<file path="src/rtl/foc_sequencer.sv">
// Host-side sequencer for the FOC core: generates the control-loop tick, issues one
// valid/ready transaction per tick, and pushes committed PID shadow images while the core is idle.
module foc_sequencer #(
    parameter int D_WIDTH  = 16,
    parameter int PID_REGS = 4
) (
    input  logic                        clk,
    input  logic                        rst,
    input  logic                        enable,
    input  logic [15:0]                 loop_period,
    input  logic [15:0]                 angle_in,
    input  logic [D_WIDTH-1:0]          currA_in,
    input  logic [D_WIDTH-1:0]          currB_in,
    input  logic [D_WIDTH-1:0]          currC_in,
    input  logic [D_WIDTH-1:0]          currT_in,
    output logic [15:0]                 angle_out,
    output logic [D_WIDTH-1:0]          currA_out,
    output logic [D_WIDTH-1:0]          currB_out,
    output logic [D_WIDTH-1:0]          currC_out,
    output logic [D_WIDTH-1:0]          currT_out,
    output logic                        valid,
    input  logic                        ready,
    input  logic                        cfg_wen,
    input  logic                        cfg_sel,
    input  logic [$clog2(PID_REGS)-1:0] cfg_addr,
    input  logic [D_WIDTH-1:0]          cfg_data,
    input  logic                        cfg_commit,
    output logic                        cfg_busy,
    output logic                        pid_d_wen,
    output logic                        pid_q_wen,
    output logic [D_WIDTH-1:0]          pid_d_addr,
    output logic [D_WIDTH-1:0]          pid_q_addr,
    output logic [D_WIDTH-1:0]          pid_d_data,
    output logic [D_WIDTH-1:0]          pid_q_data,
    output logic [15:0]                 overrun_cnt,
    output logic [15:0]                 last_latency,
    output logic [15:0]                 max_latency
);
    localparam int AW = $clog2(PID_REGS);
    localparam int NW = 2 * PID_REGS;
    localparam int IW = $clog2(NW);
    localparam logic [IW-1:0] LAST_IDX = IW'(NW - 1);
    localparam logic [IW-1:0] Q_BASE   = IW'(PID_REGS);

    typedef enum logic [2:0] {S_IDLE, S_WAIT, S_ISSUE, S_BUSY, S_CFG} state_t;

    function automatic logic [15:0] sat_inc(input logic [15:0] v);
        return (v == 16'hFFFF) ? v : v + 16'd1;
    endfunction

    state_t              state_q, state_d;
    logic [15:0]         tcnt_q, tcnt_d;
    logic [IW-1:0]       idx_q, idx_d;
    logic [15:0]         lat_q, lat_d, lat_inc;
    logic                pending_q, pending_d;
    logic [15:0]         ovr_q, ovr_d;
    logic [15:0]         last_q, last_d;
    logic [15:0]         max_q, max_d;
    logic [15:0]         angle_q;
    logic [D_WIDTH-1:0]  curr_a_q, curr_b_q, curr_c_q, curr_t_q;
    logic [D_WIDTH-1:0]  shadow_q [2][PID_REGS];
    logic                sample_en;
    logic [15:0]         period_m1;
    logic                tick;
    logic                in_cfg, q_half;
    logic [AW-1:0]       waddr;

    // A zero period behaves as a period of one; a period lowered below tcnt forces a wrap.
    assign period_m1 = (loop_period == 16'd0) ? 16'd0 : loop_period - 16'd1;
    assign tick      = enable && (tcnt_q == period_m1);
    assign tcnt_d    = !enable ? 16'd0 : (tcnt_q >= period_m1) ? 16'd0 : tcnt_q + 16'd1;
    assign lat_inc   = sat_inc(lat_q);

    always_comb begin
        state_d   = state_q;
        idx_d     = idx_q;
        lat_d     = lat_q;
        pending_d = pending_q;
        ovr_d     = ovr_q;
        last_d    = last_q;
        max_d     = max_q;
        sample_en = 1'b0;
        case (state_q)
            S_WAIT: begin
                if (tick) begin
                    state_d   = S_ISSUE;
                    sample_en = 1'b1;
                end else if (pending_q && ready) begin
                    state_d = S_CFG;
                    idx_d   = '0;
                end
            end
            S_ISSUE: begin
                if (ready) begin
                    state_d = S_BUSY;
                    lat_d   = 16'd0;
                end
            end
            S_BUSY: begin
                if (ready) begin
                    last_d  = lat_inc;
                    max_d   = (lat_inc > max_q) ? lat_inc : max_q;
                    state_d = S_WAIT;
                end else begin
                    lat_d = lat_inc;
                end
            end
            S_CFG: begin
                if (idx_q == LAST_IDX) begin
                    pending_d = 1'b0;
                    state_d   = S_WAIT;
                end else begin
                    idx_d = idx_q + 1'b1;
                end
            end
            S_IDLE:  state_d = S_WAIT;
            default: state_d = S_WAIT;
        endcase
        // Ticks arriving while a transaction or configuration burst is in flight are dropped.
        if (tick && (state_q == S_ISSUE || state_q == S_BUSY || state_q == S_CFG))
            ovr_d = sat_inc(ovr_q);
        if (cfg_commit && state_q != S_CFG)
            pending_d = 1'b1;
    end

    always_ff @(posedge clk or posedge rst) begin
        if (rst) begin
            state_q   <= S_WAIT;
            tcnt_q    <= '0;
            idx_q     <= '0;
            lat_q     <= '0;
            pending_q <= 1'b0;
            ovr_q     <= '0;
            last_q    <= '0;
            max_q     <= '0;
            angle_q   <= '0;
            curr_a_q  <= '0;
            curr_b_q  <= '0;
            curr_c_q  <= '0;
            curr_t_q  <= '0;
            for (int s = 0; s < 2; s++)
                for (int r = 0; r < PID_REGS; r++)
                    shadow_q[s][r] <= '0;
        end else begin
            state_q   <= state_d;
            tcnt_q    <= tcnt_d;
            idx_q     <= idx_d;
            lat_q     <= lat_d;
            pending_q <= pending_d;
            ovr_q     <= ovr_d;
            last_q    <= last_d;
            max_q     <= max_d;
            if (sample_en) begin
                angle_q  <= angle_in;
                curr_a_q <= currA_in;
                curr_b_q <= currB_in;
                curr_c_q <= currC_in;
                curr_t_q <= currT_in;
            end
            if (cfg_wen && state_q != S_CFG)
                shadow_q[cfg_sel][cfg_addr] <= cfg_data;
        end
    end

    // Write ports are decoded straight from the burst index so reset silences them at once.
    assign in_cfg     = (state_q == S_CFG);
    assign q_half     = (idx_q >= Q_BASE);
    assign waddr      = q_half ? AW'(idx_q - Q_BASE) : AW'(idx_q);
    assign pid_d_wen  = in_cfg && !q_half;
    assign pid_q_wen  = in_cfg && q_half;
    assign pid_d_addr = pid_d_wen ? {{(D_WIDTH-AW){1'b0}}, waddr} : '0;
    assign pid_q_addr = pid_q_wen ? {{(D_WIDTH-AW){1'b0}}, waddr} : '0;
    assign pid_d_data = pid_d_wen ? shadow_q[0][waddr] : '0;
    assign pid_q_data = pid_q_wen ? shadow_q[1][waddr] : '0;

    assign valid        = (state_q == S_ISSUE);
    assign cfg_busy     = pending_q;
    assign overrun_cnt  = ovr_q;
    assign last_latency = last_q;
    assign max_latency  = max_q;
    assign angle_out    = angle_q;
    assign currA_out    = curr_a_q;
    assign currB_out    = curr_b_q;
    assign currC_out    = curr_c_q;
    assign currT_out    = curr_t_q;
endmodule

</file>
<file path="config.mk">
export PLATFORM = ihp-sg13g2
export DESIGN_NAME = foc_sequencer
export DESIGN_NICKNAME = d
export VERILOG_FILES = /design/src/rtl/foc_sequencer.sv
export SDC_FILE = /design/constraint.sdc
export NUM_CORES = 1
export LEC_CHECK = 0
export BUFFER_PORTS_ARGS = -buffer_cell sg13g2_buf_2
export CAP_MARGIN = 20
export CORE_MARGIN = 20
export CORE_UTILIZATION = 55
export CTS_CLUSTER_DIAMETER = 100
export DETAILED_ROUTE_END_ITERATION = 10
export GPL_ROUTABILITY_DRIVEN = 0
export PLACE_DENSITY = 0.81
export SLEW_MARGIN = 20
export SYNTH_ARGS = -nofsm -noshare
export SYNTH_HDL_FRONTEND = slang
export SYNTH_SLANG_ARGS = --single-unit
</file>
<file path="constraint.sdc">
create_clock -name clk -period 14.41 [get_ports clk]
set_clock_uncertainty 0.1 [all_clocks]
set_input_delay 0.7205 -clock clk [delete_from_list [all_inputs] [get_ports clk]]
set_output_delay 0.7205 -clock clk [all_outputs]
set_load 0.02 [all_outputs]
</file>
## Yosys cells after proc, flatten, opt, wreduce, memory -nomap -nowiden

Cells that the tools add are included.

- Register bits after elaboration: 295
- Output and inout bits: 196
- Word-level logic and storage cells: 118

- Add/sub/neg operators: 6
- $lt $le $gt $ge: 8
- Eq/ne operators: 17
- Muxes and demuxes: 38
- Bitwise gates (word level): 4
- Reductions and logical operators: 24

Operators with widths:

| kind | count |
|---|---|
| 16-bit 2-to-1 mux | 13 |
| 128-bit bitwise mux | 1 |
| 16-bit binary-select mux with 2-bit select | 2 |
| 64-bit demux with 1-bit select | 1 |
| 64-bit 2-to-1 mux | 1 |
| 16-bit by 1-bit adder with 16-bit output (second input constant) | 3 |
| 16-bit demux with 2-bit select | 1 |
| 16-bit == test (second input constant) | 2 |
| 16-bit case mux with 2 select lines | 1 |
| 3-bit 2-to-1 mux | 8 |
| 16-bit == test | 1 |
| 16-bit >= comparator | 1 |
| 16-bit > comparator | 1 |
| 16-bit zero test | 1 |
| 16-bit by 1-bit subtractor with 16-bit output (second input constant) | 1 |
| 3-bit case mux with 4 select lines | 1 |
| 2-bit inequality test (second input constant) | 5 |
| 3-bit >= comparator (second input constant) | 3 |
| 1-bit logical AND | 9 |
| 4-bit AND reduction | 2 |
| 2-bit nonzero test | 4 |
| 3-bit by 2-bit == test with 1-bit output (second input constant) | 2 |
| 3-bit == test (second input constant) | 2 |
| 2-bit 2-to-1 mux | 3 |
| 17 further kinds | 28 |

## Longest topological paths before layout

Gate-level depths: netlist of run 1.

- Word-level depth: 8
- Depth in mapped cells: 16

## Least setup slack after synthesis of run 1

Ideal clock, no wire load.

- Path type: input-to-reg
- From: in loop_period[1]
- To: reg ovr_q[3], in the netlist overrun_cnt[3]
- Library setup time: 125 ps
- Data arrival time: 2587 ps
- Slack: 11597 ps
- Stages: 16
- Buffers on the path: 6
- Cell sequence: buf_8 > or4_1 > buf_4 > or4_1 > buf_4 > buf_8 > o21ai_1 > nand2b_2 > xnor2_1 > or4_1 > or4_1 > or2_1 > buf_4 > buf_16 > nor3_2 > xor2_1

- Word-level cells in the longest chain between the ends: 6
- Elaborated cells between the ends (all ways): 7
- Classes of those cells: add/sub: 1; eq/ne: 1; mux: 1; reduce/logical: 4

RTL lines:

| item | RTL line | RTL |
|---|---|---|
| start, declared | 10 | `input logic [15:0] loop_period,` |
| 16-bit by 1-bit subtractor with 16-bit output or 16-bit zero test (tied branches) | 69 | `assign period_m1 = (loop_period == 16'd0) ? 16'd0 : loop_period - 16'd1;` |
| 16-bit 2-to-1 mux (*) | 69 |  |
| 16-bit == test (*) | 70 | `assign tick = enable && (tcnt_q == period_m1);` |
| 1-bit logical AND (*) | 70 |  |
| 1-bit logical AND (*) | 120 | `if (tick && (state_q == S_ISSUE \|\| state_q == S_BUSY \|\| state_q == S_CFG))` |
| 2-bit AND reduction (no source line) (*) | -- |  |
| end signal, assigned | 150 | `ovr_q <= ovr_d;` |
| end, declared | 56 | `logic [15:0] ovr_q, ovr_d;` |

Every way passes the cells marked *; elsewhere a longest branch is shown, timed or not.
A chain may end at the register's enable or synchronous reset.

## Worst setup path after layout of run 1

- From: in loop_period[1]
- To: reg curr_b_q[1], in the netlist currB_out[1]

- Word-level cells in the longest chain between the ends: 6
- Elaborated cells between the ends (all ways): 7
- Classes of those cells: add/sub: 1; eq/ne: 1; mux: 3; reduce/logical: 2

RTL lines:

| item | RTL line | RTL |
|---|---|---|
| 16-bit by 1-bit subtractor with 16-bit output or 16-bit zero test (tied branches) | 69 |  |
| 16-bit 2-to-1 mux (*) | 69 |  |
| 16-bit == test (*) | 70 |  |
| 1-bit logical AND (*) | 70 |  |
| 1-bit 2-to-1 mux (*) | 85 | `if (tick) begin` |
| 1-bit 2-to-1 mux (*) | 83 | `case (state_q)` |
| end signal, assigned | 156 | `curr_b_q <= currB_in;` |
| end, declared | 60 | `logic [D_WIDTH-1:0] curr_a_q, curr_b_q, curr_c_q, curr_t_q;` |

Marked as above.

==> impl_metrics.py, run 1 <==
metrics = {
    "run_status": {
        "outcome": "finished, final reports clean",
    },
    "clocking": {
        "cts_buffers": 46,
        "cts_tree": "built",
        "cts_hold_buf": 0,
        "postCtsSetupBuffers": 0,
        "post_cts_resize_count": 0,
        "cts_sinks": 295,
        "clk_latency_ps": 300,
        "htreeDepth": 3,
        "clockRootBuffer": "buf_8",
        "cts_buffer_depth": 3,
        "clkSlewWorstSetupHoldPaths_ps": 20,
    },
    "layout": {
        "fin_util_pct": 65.3,
        "syn_to_final_growth_pct": 15.2,
        "drive_gt1_share_pct": 21.0,
        "nets": 1841,
        "area.sequential_mm2": 0.0145,
        "multi_input_area_mm2": 0.0116,
        "fin_area_mm2": 0.0322,
        "n_antenna_cell": 0,
        "fillers": 2250,
    },
    "die": {
        "die_h_um": 266,
        "die-width_um": 266,
        "rows": 58,
        "tap_cells": 0,
        "pin_count": 317,
        "coreArea_mm2": 0.0494,
        "dieArea_mm2": 0.0705,
        "initial_core_util_pct": 56.7,
    },
    "global_route": {
        "gr-usage-all-layers_pct": 10.3,
        "grt_antenna_before_repair": 0,
        "grt_max_degree": 9,
        "overflow": 0,
        "grt_pass1_vias": 11700,
        "grt_pass1_wl_um": 86300,
    },
    "timing": {
        "rsz0062_at_grt": "no",
        "setup_tns_ps": 0,
        "period_needed_ps": 3720,
        "slew_viol_final": 0,
        "setup_viol": 0,
        "max_freq_mhz": 269,
        "tightest_slew_ps": 452,
        "hold_ws_ps": 183,
        "fin_ws_ps": 10690,
        "hold_violations": 0,
        "drv_fanout": 0,
        "max_slew_margin_pct": 82.0,
        "layout_worst_path_cycle_share_pct": 25.8,
    },
    "critical_path": {
        "cp.buffers_inverters": 7,
        "cp_data_required_time_ps": 14490,
        "end_kind": "flop",
        "crit_path_frequent_cell": "buf_1",
        "start_kind": "input port",
        "worstReg2RegEnd": "currB_out[1]$_DFFE_PP0P_",
        "arrival_ps": 3800,
        "worstSetupPathType": "input port to flop",
        "reg2reg_from": "tcnt_q[3]$_DFF_PP0_",
        "crit_chain": "buf_2 > or4_1 > or4_1 > buf_1 > nor3_2 > a221oi_1 > a21o_1 > or3_1 > nor4_2 > buf_1 > buf_1 > buf_1 > buf_1 > buf_1 > mux2_1",
        "worst-r2r-cell-count": 13,
        "rrSetupSlack_ps": 11490,
        "cpPeakStageDelay_ps": 320,
        "crit_family": "buffers and inverters",
        "critPathSlowestCell": "or4_1",
        "cp_max_fo": 8,
    },
    "route": {
        "dr_wl_metal3_um": 23800,
        "ant_nets": 0,
        "firstDrtPassIters": 5,
        "wl_metal4_um": 1280,
        "wl_per_cell_um": 33.0,
        "routed_wl_um": 56800,
        "drc_errors": 0,
        "routed_via_density": 6.59,
        "wl_metal2_um": 31700,
        "drt_iter0_drc": 789,
        "vias": 11300,
    },
    "power_and_ir_drop": {
        "leakagePower_uw": 1.31,
        "p_per_area_mw_per_mm2": 70.7,
        "ir_worst_vdd_v": 0.00177,
    },
    "min_path": {
        "hold_class": "flop to flop",
        "min_to": "overrun_cnt[9]$_DFFE_PP0P_",
        "hold_path_depth": 1,
        "hp-start": "overrun_cnt[9]$_DFFE_PP0P_",
    },
    "job": {
        "max_cap_viol_count": 0,
    },
    "placement": {
        "placed_cell_area_mm2": 0.0302,
        "port_buffers": 288,
        "hpwl_um": 44600,
        "pre_cts_ws_ps": 10350,
    },
    "synthesis": {
        "yosysSeqAreaShare_pct": 51.6,
        "synth.distinct_cells": 38,
        "synth_top_flop_cell": "dfrbpq_1",
        "synthCells": 1394,
        "ys_ff_latch": 295,
        "yosysWarnings": 1,
        "avgSynthCellArea_um2": 20.1,
        "syn-cell-area_mm2": 0.0280,
    },
}
## per-layer routing
layer | share of wire [%] | up-vias | global-route usage [%]
Metal5 | 0 | - | 0
Metal4 | 2.3 | 0 | 0.0738
Metal3 | 42 | 227 | 15.3
Metal2 | 56 | 5385 | 27.1
Metal1 | - | 5734 | -
## power breakdown
group          switching (µW)  internal (µW)
clock                     231            448
sequential               50.5           1270
combinational             112            162
total                     394           1880
## kinds of logic (layout without fill, tap and decap cells)
group | after synthesis | count (layout) | share of synthesized area [%]
compound gates | 173 | 173 | 6.17
other cells | 1 | 28 | 0.0259
flops | 295 | 295 | 51.6
simple gates | 374 | 374 | 12.9
mux | 272 | 272 | 19.9
xor+xnor | 51 | 51 | 2.65
buf+inv | 228 | 529 | 6.71
## flip-flops by register name (all words and copies together), names as in the netlist
name          count
max_latency      16
lat_q            16
angle_out        16
currC_out        16
overrun_cnt      16
state_q           3
currA_out        16
idx_q             3
currT_out        16
cfg_busy          1
tcnt_q           16
last_latency     16
shadow_q        128
currB_out        16
## through the flow
| step | instances | total power, µW |
|---|---|---|
| final | 1722 | 2280 |
| after global routing | 1722 | 2340 |
| after CTS | 1722 | 2280 |
| after detailed placement | 1672 | 1600 |
| after global placement | 1672 | 1590 |
| after floorplan | 1421 | 1550 |
## worst register-to-register path, delay by kind of cell (launching register included)
family	cells	stage delay (ps)
compound gates	2	270
xor+xnor	1	120
buf+inv	5	1100
flops	1	230
mux	2	400
simple gates	3	570
## synthesized netlist by cell type, types with 18 or more instances
library cell / n / area, µm²
a21oi_1: 62 / 562
and2_1: 52 / 472
buf_1: 126 / 914
buf_2: 19 / 172
dfrbpq_1: 295 / 14500
inv_1: 59 / 321
mux2_1: 240 / 4350
mux4_1: 32 / 1220
nand2_1: 65 / 472
nand3_1: 30 / 272
nor2_1: 52 / 377
nor2b_1: 18 / 163
nor3_1: 24 / 218
nor4_1: 28 / 305
o21ai_1: 65 / 590
xnor2_1: 38 / 552
## cells in the final DEF, fill, tap and decap left out
cell      synthesis  layout
nand2_2           1       1
buf_8            10       9
mux2_1          240     240
a21oi_2           1       1
nor2_1           52      52
buf_2            19     288
or4_1            13      13
or2_1             9       9
tielo             1      28
or3_1             5       5
nor2b_1          18      18
nor4_1           28      28
nand3_1          30      30
a21oi_1          62      62
and3_1            9       9
nor3_1           24      24
xnor2_1          38      38
nor4_2            5       5
nand3b_1          5       5
buf_1           126     132
nor3_2           10      10
buf_16            1      40
nand2_1          65      65
a21o_1           17      17
mux4_1           32      32
xor2_1           13      13
nand2b_2          1       1
o21ai_1          65      65
and4_1            9       9
inv_1            59      60
a22oi_1          17      17
nand2b_1         16      16
nor2_2            6       6
and2_1           52      52
dfrbpq_1        295     295
a221oi_1         11      11
nand4_1          16      16
## cell type report
class,instances,share of cell area [%]
clock inverter,1,0.0169
clock buffer,49,6.29
timing repair buffer,420,11.1
tie,28,0.631
inverter,59,0.997
sequential,295,44.8
multi-input combinational,870,36.1
## worst max-delay path by stage
stage,from,to,slack (ps),cells after the start
CTS,loop_period[1],currB_out[1]$_DFFE_PP0P_,10660,15
floorplan,rst,angle_out[0]$_DFFE_PP0P_,8410,1
global placement,loop_period[1],currB_out[0]$_DFFE_PP0P_,10430,15
global route,loop_period[1],currB_out[1]$_DFFE_PP0P_,10430,15
finish,loop_period[1],currB_out[1]$_DFFE_PP0P_,10690,15
detailed placement,loop_period[1],currB_out[0]$_DFFE_PP0P_,10350,15
No activity file was read; power rests on OpenSTA's default activity.
==> run 2: changes to the inputs <==
--- a/config.mk
+++ b/config.mk
@@ -5,14 +5,15 @@
 export SDC_FILE = /design/constraint.sdc
 export NUM_CORES = 1
 export LEC_CHECK = 0
+export ABC_AREA = 1
 export BUFFER_PORTS_ARGS = -buffer_cell sg13g2_buf_2
 export CAP_MARGIN = 20
 export CORE_MARGIN = 20
-export CORE_UTILIZATION = 55
+export CORE_UTILIZATION = 50
 export CTS_CLUSTER_DIAMETER = 100
 export DETAILED_ROUTE_END_ITERATION = 10
 export GPL_ROUTABILITY_DRIVEN = 0
-export PLACE_DENSITY = 0.81
+export PLACE_DENSITY = 0.78
 export SLEW_MARGIN = 20
 export SYNTH_ARGS = -nofsm -noshare
 export SYNTH_HDL_FRONTEND = slang
==> constraint.sdc (replaced) <==
create_clock -name clk -period 3.1 [get_ports clk]
set_clock_uncertainty 0.1 [all_clocks]
set_input_delay 0.155 -clock clk [delete_from_list [all_inputs] [get_ports clk]]
set_output_delay 0.155 -clock clk [all_outputs]
set_load 0.02 [all_outputs]
==> run 2 against run 1 <==
Net effect:
- utilization decreased by 2.2 points
- combinational power increased to 5.3 times the previous value
- flip-flop and latch count unchanged
- worst setup slack got worse by 10000 ps
- global-route usage increased by 0.38 points
- highest routed layer is now Metal5
==> impl_metrics.py, run 2 <==
metrics = {
    "synthesis": {
        "synth_comb_area_leader": "simple AND/OR/NAND/NOR gates",
        "synth.distinct_cells": 29,
        "synthCells": 1738,
        "synthTopCellsByArea": "dfrbpq_1 55%, nand2_1 9.9%, o21ai_1 9.3%, inv_1 4.3%, a21oi_1 3.1%",
        "synth_top_cell_by_area": "dfrbpq_1",
        "yosysWarnings": 1,
        "synth_compound_area_share_pct": 12.5,
        "synth-simple-area-share_pct": 21.2,
        "yosysMostFrequentCell": "nand2_1",
        "synth_top_flop_cell": "dfrbpq_1",
        "yosysSeqAreaShare_pct": 54.5,
        "syn-cell-area_mm2": 0.0265,
        "synthXorXnorAreaFrac_pct": 2.63,
        "synth.top_cells.by_count": "361 x nand2_1, 295 x dfrbpq_1, 273 x o21ai_1, 210 x inv_1",
        "synthMuxAreaShare_pct": 0.548,
        "ys_ff_latch": 295,
        "avgSynthCellArea_um2": 15.3,
        "synth_top_area_share_pct": 54.5,
    },
    "min_path": {
        "hp-start": "cfg_addr[1]",
        "min_to": "shadow_q[101]$_DFFE_PP0P_",
        "hold_class": "input port to flop",
        "hold_path_depth": 4,
    },
    "die": {
        "die-width_um": 270,
        "die_h_um": 270,
        "dieArea_mm2": 0.0730,
        "tap_cells": 0,
        "initial_core_util_pct": 50.8,
        "pin_count": 317,
        "rows": 60,
        "coreArea_mm2": 0.0521,
    },
    "timing": {
        "setup_viol": 0,
        "hold_violations": 0,
        "slew_viol_final": 0,
        "drv_fanout": 0,
        "fin_ws_ps": 334,
        "max_slew_margin_pct": 86.9,
        "period_needed_ps": 2770,
        "max_freq_mhz": 362,
        "tightest_slew_ps": 329,
        "layout_worst_path_cycle_share_pct": 89.2,
        "rsz0062_at_grt": "yes",
        "setup_tns_ps": 0,
    },
    "critical_path": {
        "startpoint": "loop_period[1]",
        "worstSetupPathType": "input port to flop",
        "reg2reg_from": "lat_q[0]$_DFFE_PP0P_",
        "worst-r2r-cell-count": 20,
        "start_kind": "input port",
        "arrival_ps": 2800,
        "cp_data_required_time_ps": 3130,
        "rrSetupSlack_ps": 370,
        "worstReg2RegEnd": "max_latency[0]$_DFFE_PP0P_",
        "cp_max_fo": 8,
        "end_kind": "flop",
    },
    "route": {
        "drt_iter0_drc": 736,
        "routed_wl_um": 60800,
        "wl_per_cell_um": 27.1,
        "firstDrtPassIters": 4,
        "routed_via_density": 5.92,
        "vias": 13300,
        "ant_nets": 0,
        "drc_errors": 0,
    },
    "power_and_ir_drop": {
        "pwr-share-clk_pct": 29.6,
        "p_sw_uw": 2170,
        "combPwrFrac_pct": 13.6,
        "p_per_area_mw_per_mm2": 327,
        "leakagePower_uw": 1.45,
        "p_seq_share_pct": 56.7,
        "swShare_pct": 20.2,
        "p_int_uw": 8560,
        "ir_worst_vdd_v": 0.00711,
    },
    "layout": {
        "largest_register": "shadow_q",
        "syn_to_final_growth_pct": 24.0,
        "multi_input_area_mm2": 0.00978,
        "largest_reg_flops": 128,
        "fin_cells": 2249,
        "area.sequential_mm2": 0.0145,
        "n_antenna_cell": 0,
        "fin_area_mm2": 0.0329,
        "fin_util_pct": 63.1,
        "fillers": 2551,
        "nets": 2368,
        "drive_gt1_share_pct": 17.6,
        "final_cell_mix": "361 x nand2_1, 296 x buf_2, 295 x dfrbpq_1",
        "mostFrequentLayoutCell": "nand2_1",
    },
    "placement": {
        "hpwl_um": 44600,
        "port_buffers": 288,
        "dp_cells": 2115,
        "placed_cell_area_mm2": 0.0295,
        "pre_cts_ws_ps": 147,
    },
    "global_route": {
        "gr-usage-all-layers_pct": 10.7,
        "grt_pass1_wl_um": 92600,
        "grt_antenna_before_repair": 0,
        "grt_pass1_vias": 13100,
        "overflow": 0,
        "grt_max_degree": 9,
    },
    "clocking": {
        "clkSlewWorstSetupHoldPaths_ps": 30,
        "cts_buffer_depth": 3,
        "cts_buffers": 46,
        "cts_tree": "built",
        "cts_sinks": 295,
        "htreeDepth": 3,
        "clockRootBuffer": "buf_8",
        "clk_latency_ps": 300,
    },
    "job": {
        "max_cap_viol_count": 0,
    },
    "run_status": {
        "outcome": "finished, final reports clean",
    },
}
[run 2: kinds of logic (layout without fill, tap and decap cells)]
kind of cell,after synthesis,after routing
AOI/OAI and AO/OA,366,366
xor gates and xnor gates,48,48
buffers and inverters,324,808
DFF,295,295
muxes,8,8
other,1,28
and+or+nand+nor,696,696
[run 2: power by group through the flow]
| stage | combinational (µW) | sequential [µW] | clock (µW) |
|---|---|---|---|
| after global placement | 1320 | 6110 | 0 |
| after global routing | 1640 | 6130 | 3340 |
| after floorplan | 986 | 6100 | 0 |
| after detailed placement | 1370 | 6130 | 0 |
| final | 1460 | 6090 | 3180 |
| after CTS | 1440 | 6090 | 3190 |
[run 2: worst max-delay path, cell delays in order]
cell and delay (ps):
buf_2 70, nor2_2 80, nand2_2 70, nor2_2 80
nand2_2 70, nor2_2 70, nand2_1 80, nor2_1 110
nand2_2 90, nor2_2 70, nand2_1 90, nor2_2 90
nand2_1 90, nor2_2 90, nand2_1 90, buf_1 150
nand2_1 70, nor2_1 60, nor3_1 130, nand3_1 150
nor2_2 100, nand3_1 110, buf_4 140, buf_1 140
buf_2 150, o21ai_1 200
[run 2: area by class of cell]
| type | count | share of cell area [%] |
|---|---|---|
| clock buffer | 49 | 6.16 |
| clock inverter | 1 | 0.0166 |
| inverter | 211 | 3.50 |
| multi-input combinational | 1118 | 29.7 |
| sequential | 295 | 44.0 |
| tie | 28 | 0.618 |
| timing repair buffer | 547 | 16.0 |
[run 2: per-stage QoR]
stage | total power [µW] | hold slack [ps]
6_report | 10700 | 88.2
5_1_grt | 11100 | 79.7
4_1_cts | 10700 | 64.5
3_5_place_dp | 7500 | 179
3_3_place_gp | 7430 | 175
2_1_floorplan | 7080 | 154
[run 2: worst max path at each step]
stage | depth (start not counted) | endpoint | slack, ps
detailed placement | 26 | currB_out[8]$_DFFE_PP0P_ | 150
floorplan | 1 | angle_out[0]$_DFFE_PP0P_ | 120
finish | 26 | currA_out[4]$_DFFE_PP0P_ | 330
global route | 26 | currA_out[4]$_DFFE_PP0P_ | -3
CTS | 19 | max_latency[0]$_DFFE_PP0P_ | 290
global placement | 26 | currB_out[10]$_DFFE_PP0P_ | 300
[run 2: what timing repair did]
action                                  4_1_cts  5_1_grt
endpoints found under the setup margin        0       11
setup buffers                                 0        2
hold endpoints to repair                     82        0
hold buffers                                 82        0
resized for setup                             0        1
[run 2: layer usage]
metal | global-route usage, % | routed length [µm] | vias to the layer above
Metal5 | 0.0801 | 177 | -
Metal4 | 0.558 | 2360 | 13
Metal3 | 17.5 | 28100 | 404
Metal2 | 25.4 | 30200 | 6182
Metal1 | - | - | 6710
==> run 3: changes to the inputs <==
--- a/config.mk
+++ b/config.mk
@@ -8,12 +8,14 @@
 export ABC_AREA = 1
 export BUFFER_PORTS_ARGS = -buffer_cell sg13g2_buf_2
 export CAP_MARGIN = 20
+export CELL_PAD_IN_SITES_DETAIL_PLACEMENT = 0
+export CELL_PAD_IN_SITES_GLOBAL_PLACEMENT = 2
 export CORE_MARGIN = 20
-export CORE_UTILIZATION = 50
+export CORE_UTILIZATION = 32
 export CTS_CLUSTER_DIAMETER = 100
 export DETAILED_ROUTE_END_ITERATION = 10
 export GPL_ROUTABILITY_DRIVEN = 0
-export PLACE_DENSITY = 0.78
+export PLACE_DENSITY_LB_ADDON = 0.1
 export SLEW_MARGIN = 20
 export SYNTH_ARGS = -nofsm -noshare
 export SYNTH_HDL_FRONTEND = slang
==> run 3 against run 2 <==
Net effect:
- first-iteration DRC count down 52%
- combinational power about the same
- critical path depth up 1
- routed wire length up 2.5%
- critical path type unchanged
- power up 3.7%
==> impl_metrics.py, run 3 (synthesis results as in run 2) <==
metrics = {
    "global_route": {
        "grt_max_degree": 9,
        "grt_antenna_before_repair": 0,
        "grt_pass1_vias": 13500,
        "grt_pass1_wl_um": 94800,
        "gr-usage-all-layers_pct": 7.56,
        "grt_use_metal2_pct": 16.7,
        "grtUsagemetal3_pct": 13.8,
        "gr-usage-metal4_pct": 0,
        "overflow": 0,
        "busiest_layer": "Metal2",
    },
    "timing": {
        "slew_viol_final": 0,
        "max_freq_mhz": 367,
        "hold_violations": 0,
        "fin_ws_ps": 373,
        "drv_fanout": 0,
        "setup_viol": 0,
        "rsz0062_at_grt": "no",
        "layout_worst_path_cycle_share_pct": 88.0,
        "tightest_slew_ps": 356,
        "setup_tns_ps": 0,
        "period_needed_ps": 2730,
        "max_slew_margin_pct": 85.8,
        "hold_ws_ps": 67.1,
    },
    "layout": {
        "nets": 2384,
        "n_antenna_cell": 0,
        "largest_reg_flops": 128,
        "fillers": 5139,
        "fin_util_pct": 40.8,
        "final_cell_mix": "361 x nand2_1, 298 x buf_2, 295 x dfrbpq_1",
        "syn_to_final_growth_pct": 25.6,
        "drive_gt1_share_pct": 17.7,
        "mostFrequentLayoutCell": "nand2_1",
        "largest_register": "shadow_q",
        "fin_area_mm2": 0.0333,
    },
    "placement": {
        "placed_cell_area_mm2": 0.0296,
        "hpwl_um": 49900,
        "pre_cts_ws_ps": 70.4,
        "port_buffers": 288,
    },
    "critical_path": {
        "reg2reg_from": "lat_q[0]$_DFFE_PP0P_",
        "end_kind": "flop",
        "critPathCapture": "currA_out[5]$_DFFE_PP0P_",
        "worstReg2RegEnd": "max_latency[11]$_DFFE_PP0P_",
        "worstSetupPathType": "input port to flop",
        "start_kind": "input port",
        "rrSetupSlack_ps": 440,
        "worst-r2r-cell-count": 21,
        "cp_max_fo": 8,
        "cp_data_required_time_ps": 3130,
        "startpoint": "loop_period[1]",
        "arrival_ps": 2760,
    },
    "run_status": {
        "outcome": "finished, final reports clean",
    },
    "power_and_ir_drop": {
        "pwr-share-clk_pct": 32.4,
        "ir_worst_vdd_v": 0.0172,
        "leakagePower_uw": 3.21,
        "p_sw_uw": 2250,
        "p_seq_share_pct": 54.6,
        "combPwrFrac_pct": 13.1,
        "p_per_area_mw_per_mm2": 334,
        "swShare_pct": 20.2,
        "p_int_uw": 8890,
    },
    "route": {
        "drt_iter0_drc": 355,
        "ant_nets": 0,
        "wl_per_cell_um": 27.5,
        "routed_via_density": 5.46,
        "firstDrtPassIters": 4,
        "routed_wl_um": 62400,
        "drc_errors": 0,
        "vias": 12400,
    },
    "clocking": {
        "cts_hold_buf": 82,
        "htreeDepth": 3,
        "clockRootBuffer": "buf_16",
        "cts_buffer_depth": 3,
        "cts_sinks": 295,
        "postCtsSetupBuffers": 0,
        "clk_latency_ps": 270,
        "cts_tree": "built",
        "cts_buffers": 48,
        "clkSlewWorstSetupHoldPaths_ps": 30,
        "post_cts_resize_count": 0,
    },
    "die": {
        "coreArea_mm2": 0.0815,
        "rows": 75,
        "die-width_um": 328,
        "die_h_um": 328,
        "dieArea_mm2": 0.107,
        "initial_core_util_pct": 32.5,
        "tap_cells": 0,
        "pin_count": 317,
    },
    "job": {
        "max_cap_viol_count": 0,
    },
    "min_path": {
        "hold_class": "input port to flop",
        "hold_path_depth": 4,
    },
}
[run 3: cell count changes in the layout (fill, tap and decap cells not counted)]
cell and change:
buf_4 +1, buf_1 +11, inv_4 +1, inv_1 +1, buf_2 +2, buf_16 +11, buf_8 -9
[run 3: stage by stage]
step,power [µW],instances
after floorplan,7080,1765
final,11100,2267
after global placement,7510,2131
after global routing,11600,2267
after detailed placement,7520,2131
after CTS,11200,2267
[run 3: how the worst min path moves through the flow]
stage                                    startpoint                        end  slack, ps
after floorplan                          cfg_commit       cfg_busy$_DFFE_PP0P_        150
after global placement    shadow_q[111]$_DFFE_PP0P_  shadow_q[111]$_DFFE_PP0P_        170
after detailed placement   shadow_q[63]$_DFFE_PP0P_   shadow_q[63]$_DFFE_PP0P_        180
after CTS                               cfg_addr[1]  shadow_q[109]$_DFFE_PP0P_         20
after global routing                    cfg_addr[1]  shadow_q[109]$_DFFE_PP0P_         40
final                                   cfg_addr[1]  shadow_q[109]$_DFFE_PP0P_         70
[run 3: cell type report]
class | count | area [µm²] | area share (%)
flip-flops and latches | 295 | 14500 | 43.4
tie cells | 28 | 203 | 0.610
repair buffers | 561 | 5380 | 16.2
inverters | 211 | 1150 | 3.46
clock buffers | 51 | 2310 | 6.95
multi-input cells | 1118 | 9780 | 29.4
clock inverters | 3 | 21.8 | 0.0654
[run 3: per-layer routing]
metal | up-vias | part of all wire (%) | routed length, µm
Metal1 | 6752 | - | -
Metal2 | 5576 | 50 | 31000
Metal3 | 58 | 50 | 31000
Metal4 | 0 | 0.51 | 315
Metal5 | - | 0 | 0
[run 3: power groups by stage]
stage	Combinational [µW]	Clock (µW)	Sequential, µW
after CTS	1470	3660	6080
final	1460	3600	6080
after detailed placement	1400	0	6120
after global routing	1670	3810	6110
after global placement	1390	0	6120
after floorplan	986	0	6100
[run 3: worst max-delay path, cell delays in order]
cell	delay [ps]
buf_2	70
nor2_2	80
nand2_2	70
nor2_2	80
nand2_2	70
nor2_2	70
nand2_1	80
nor2_1	110
nand2_2	100
nor2_2	70
nand2_1	90
nor2_2	90
nand2_1	100
nor2_2	100
nand2_1	80
buf_1	140
buf_1	110
nand3_1	40
nand3_1	80
nor2_1	90
nand2_1	60
nor2_1	100
nand3_1	140
buf_4	140
buf_1	130
buf_1	160
o21ai_1	120
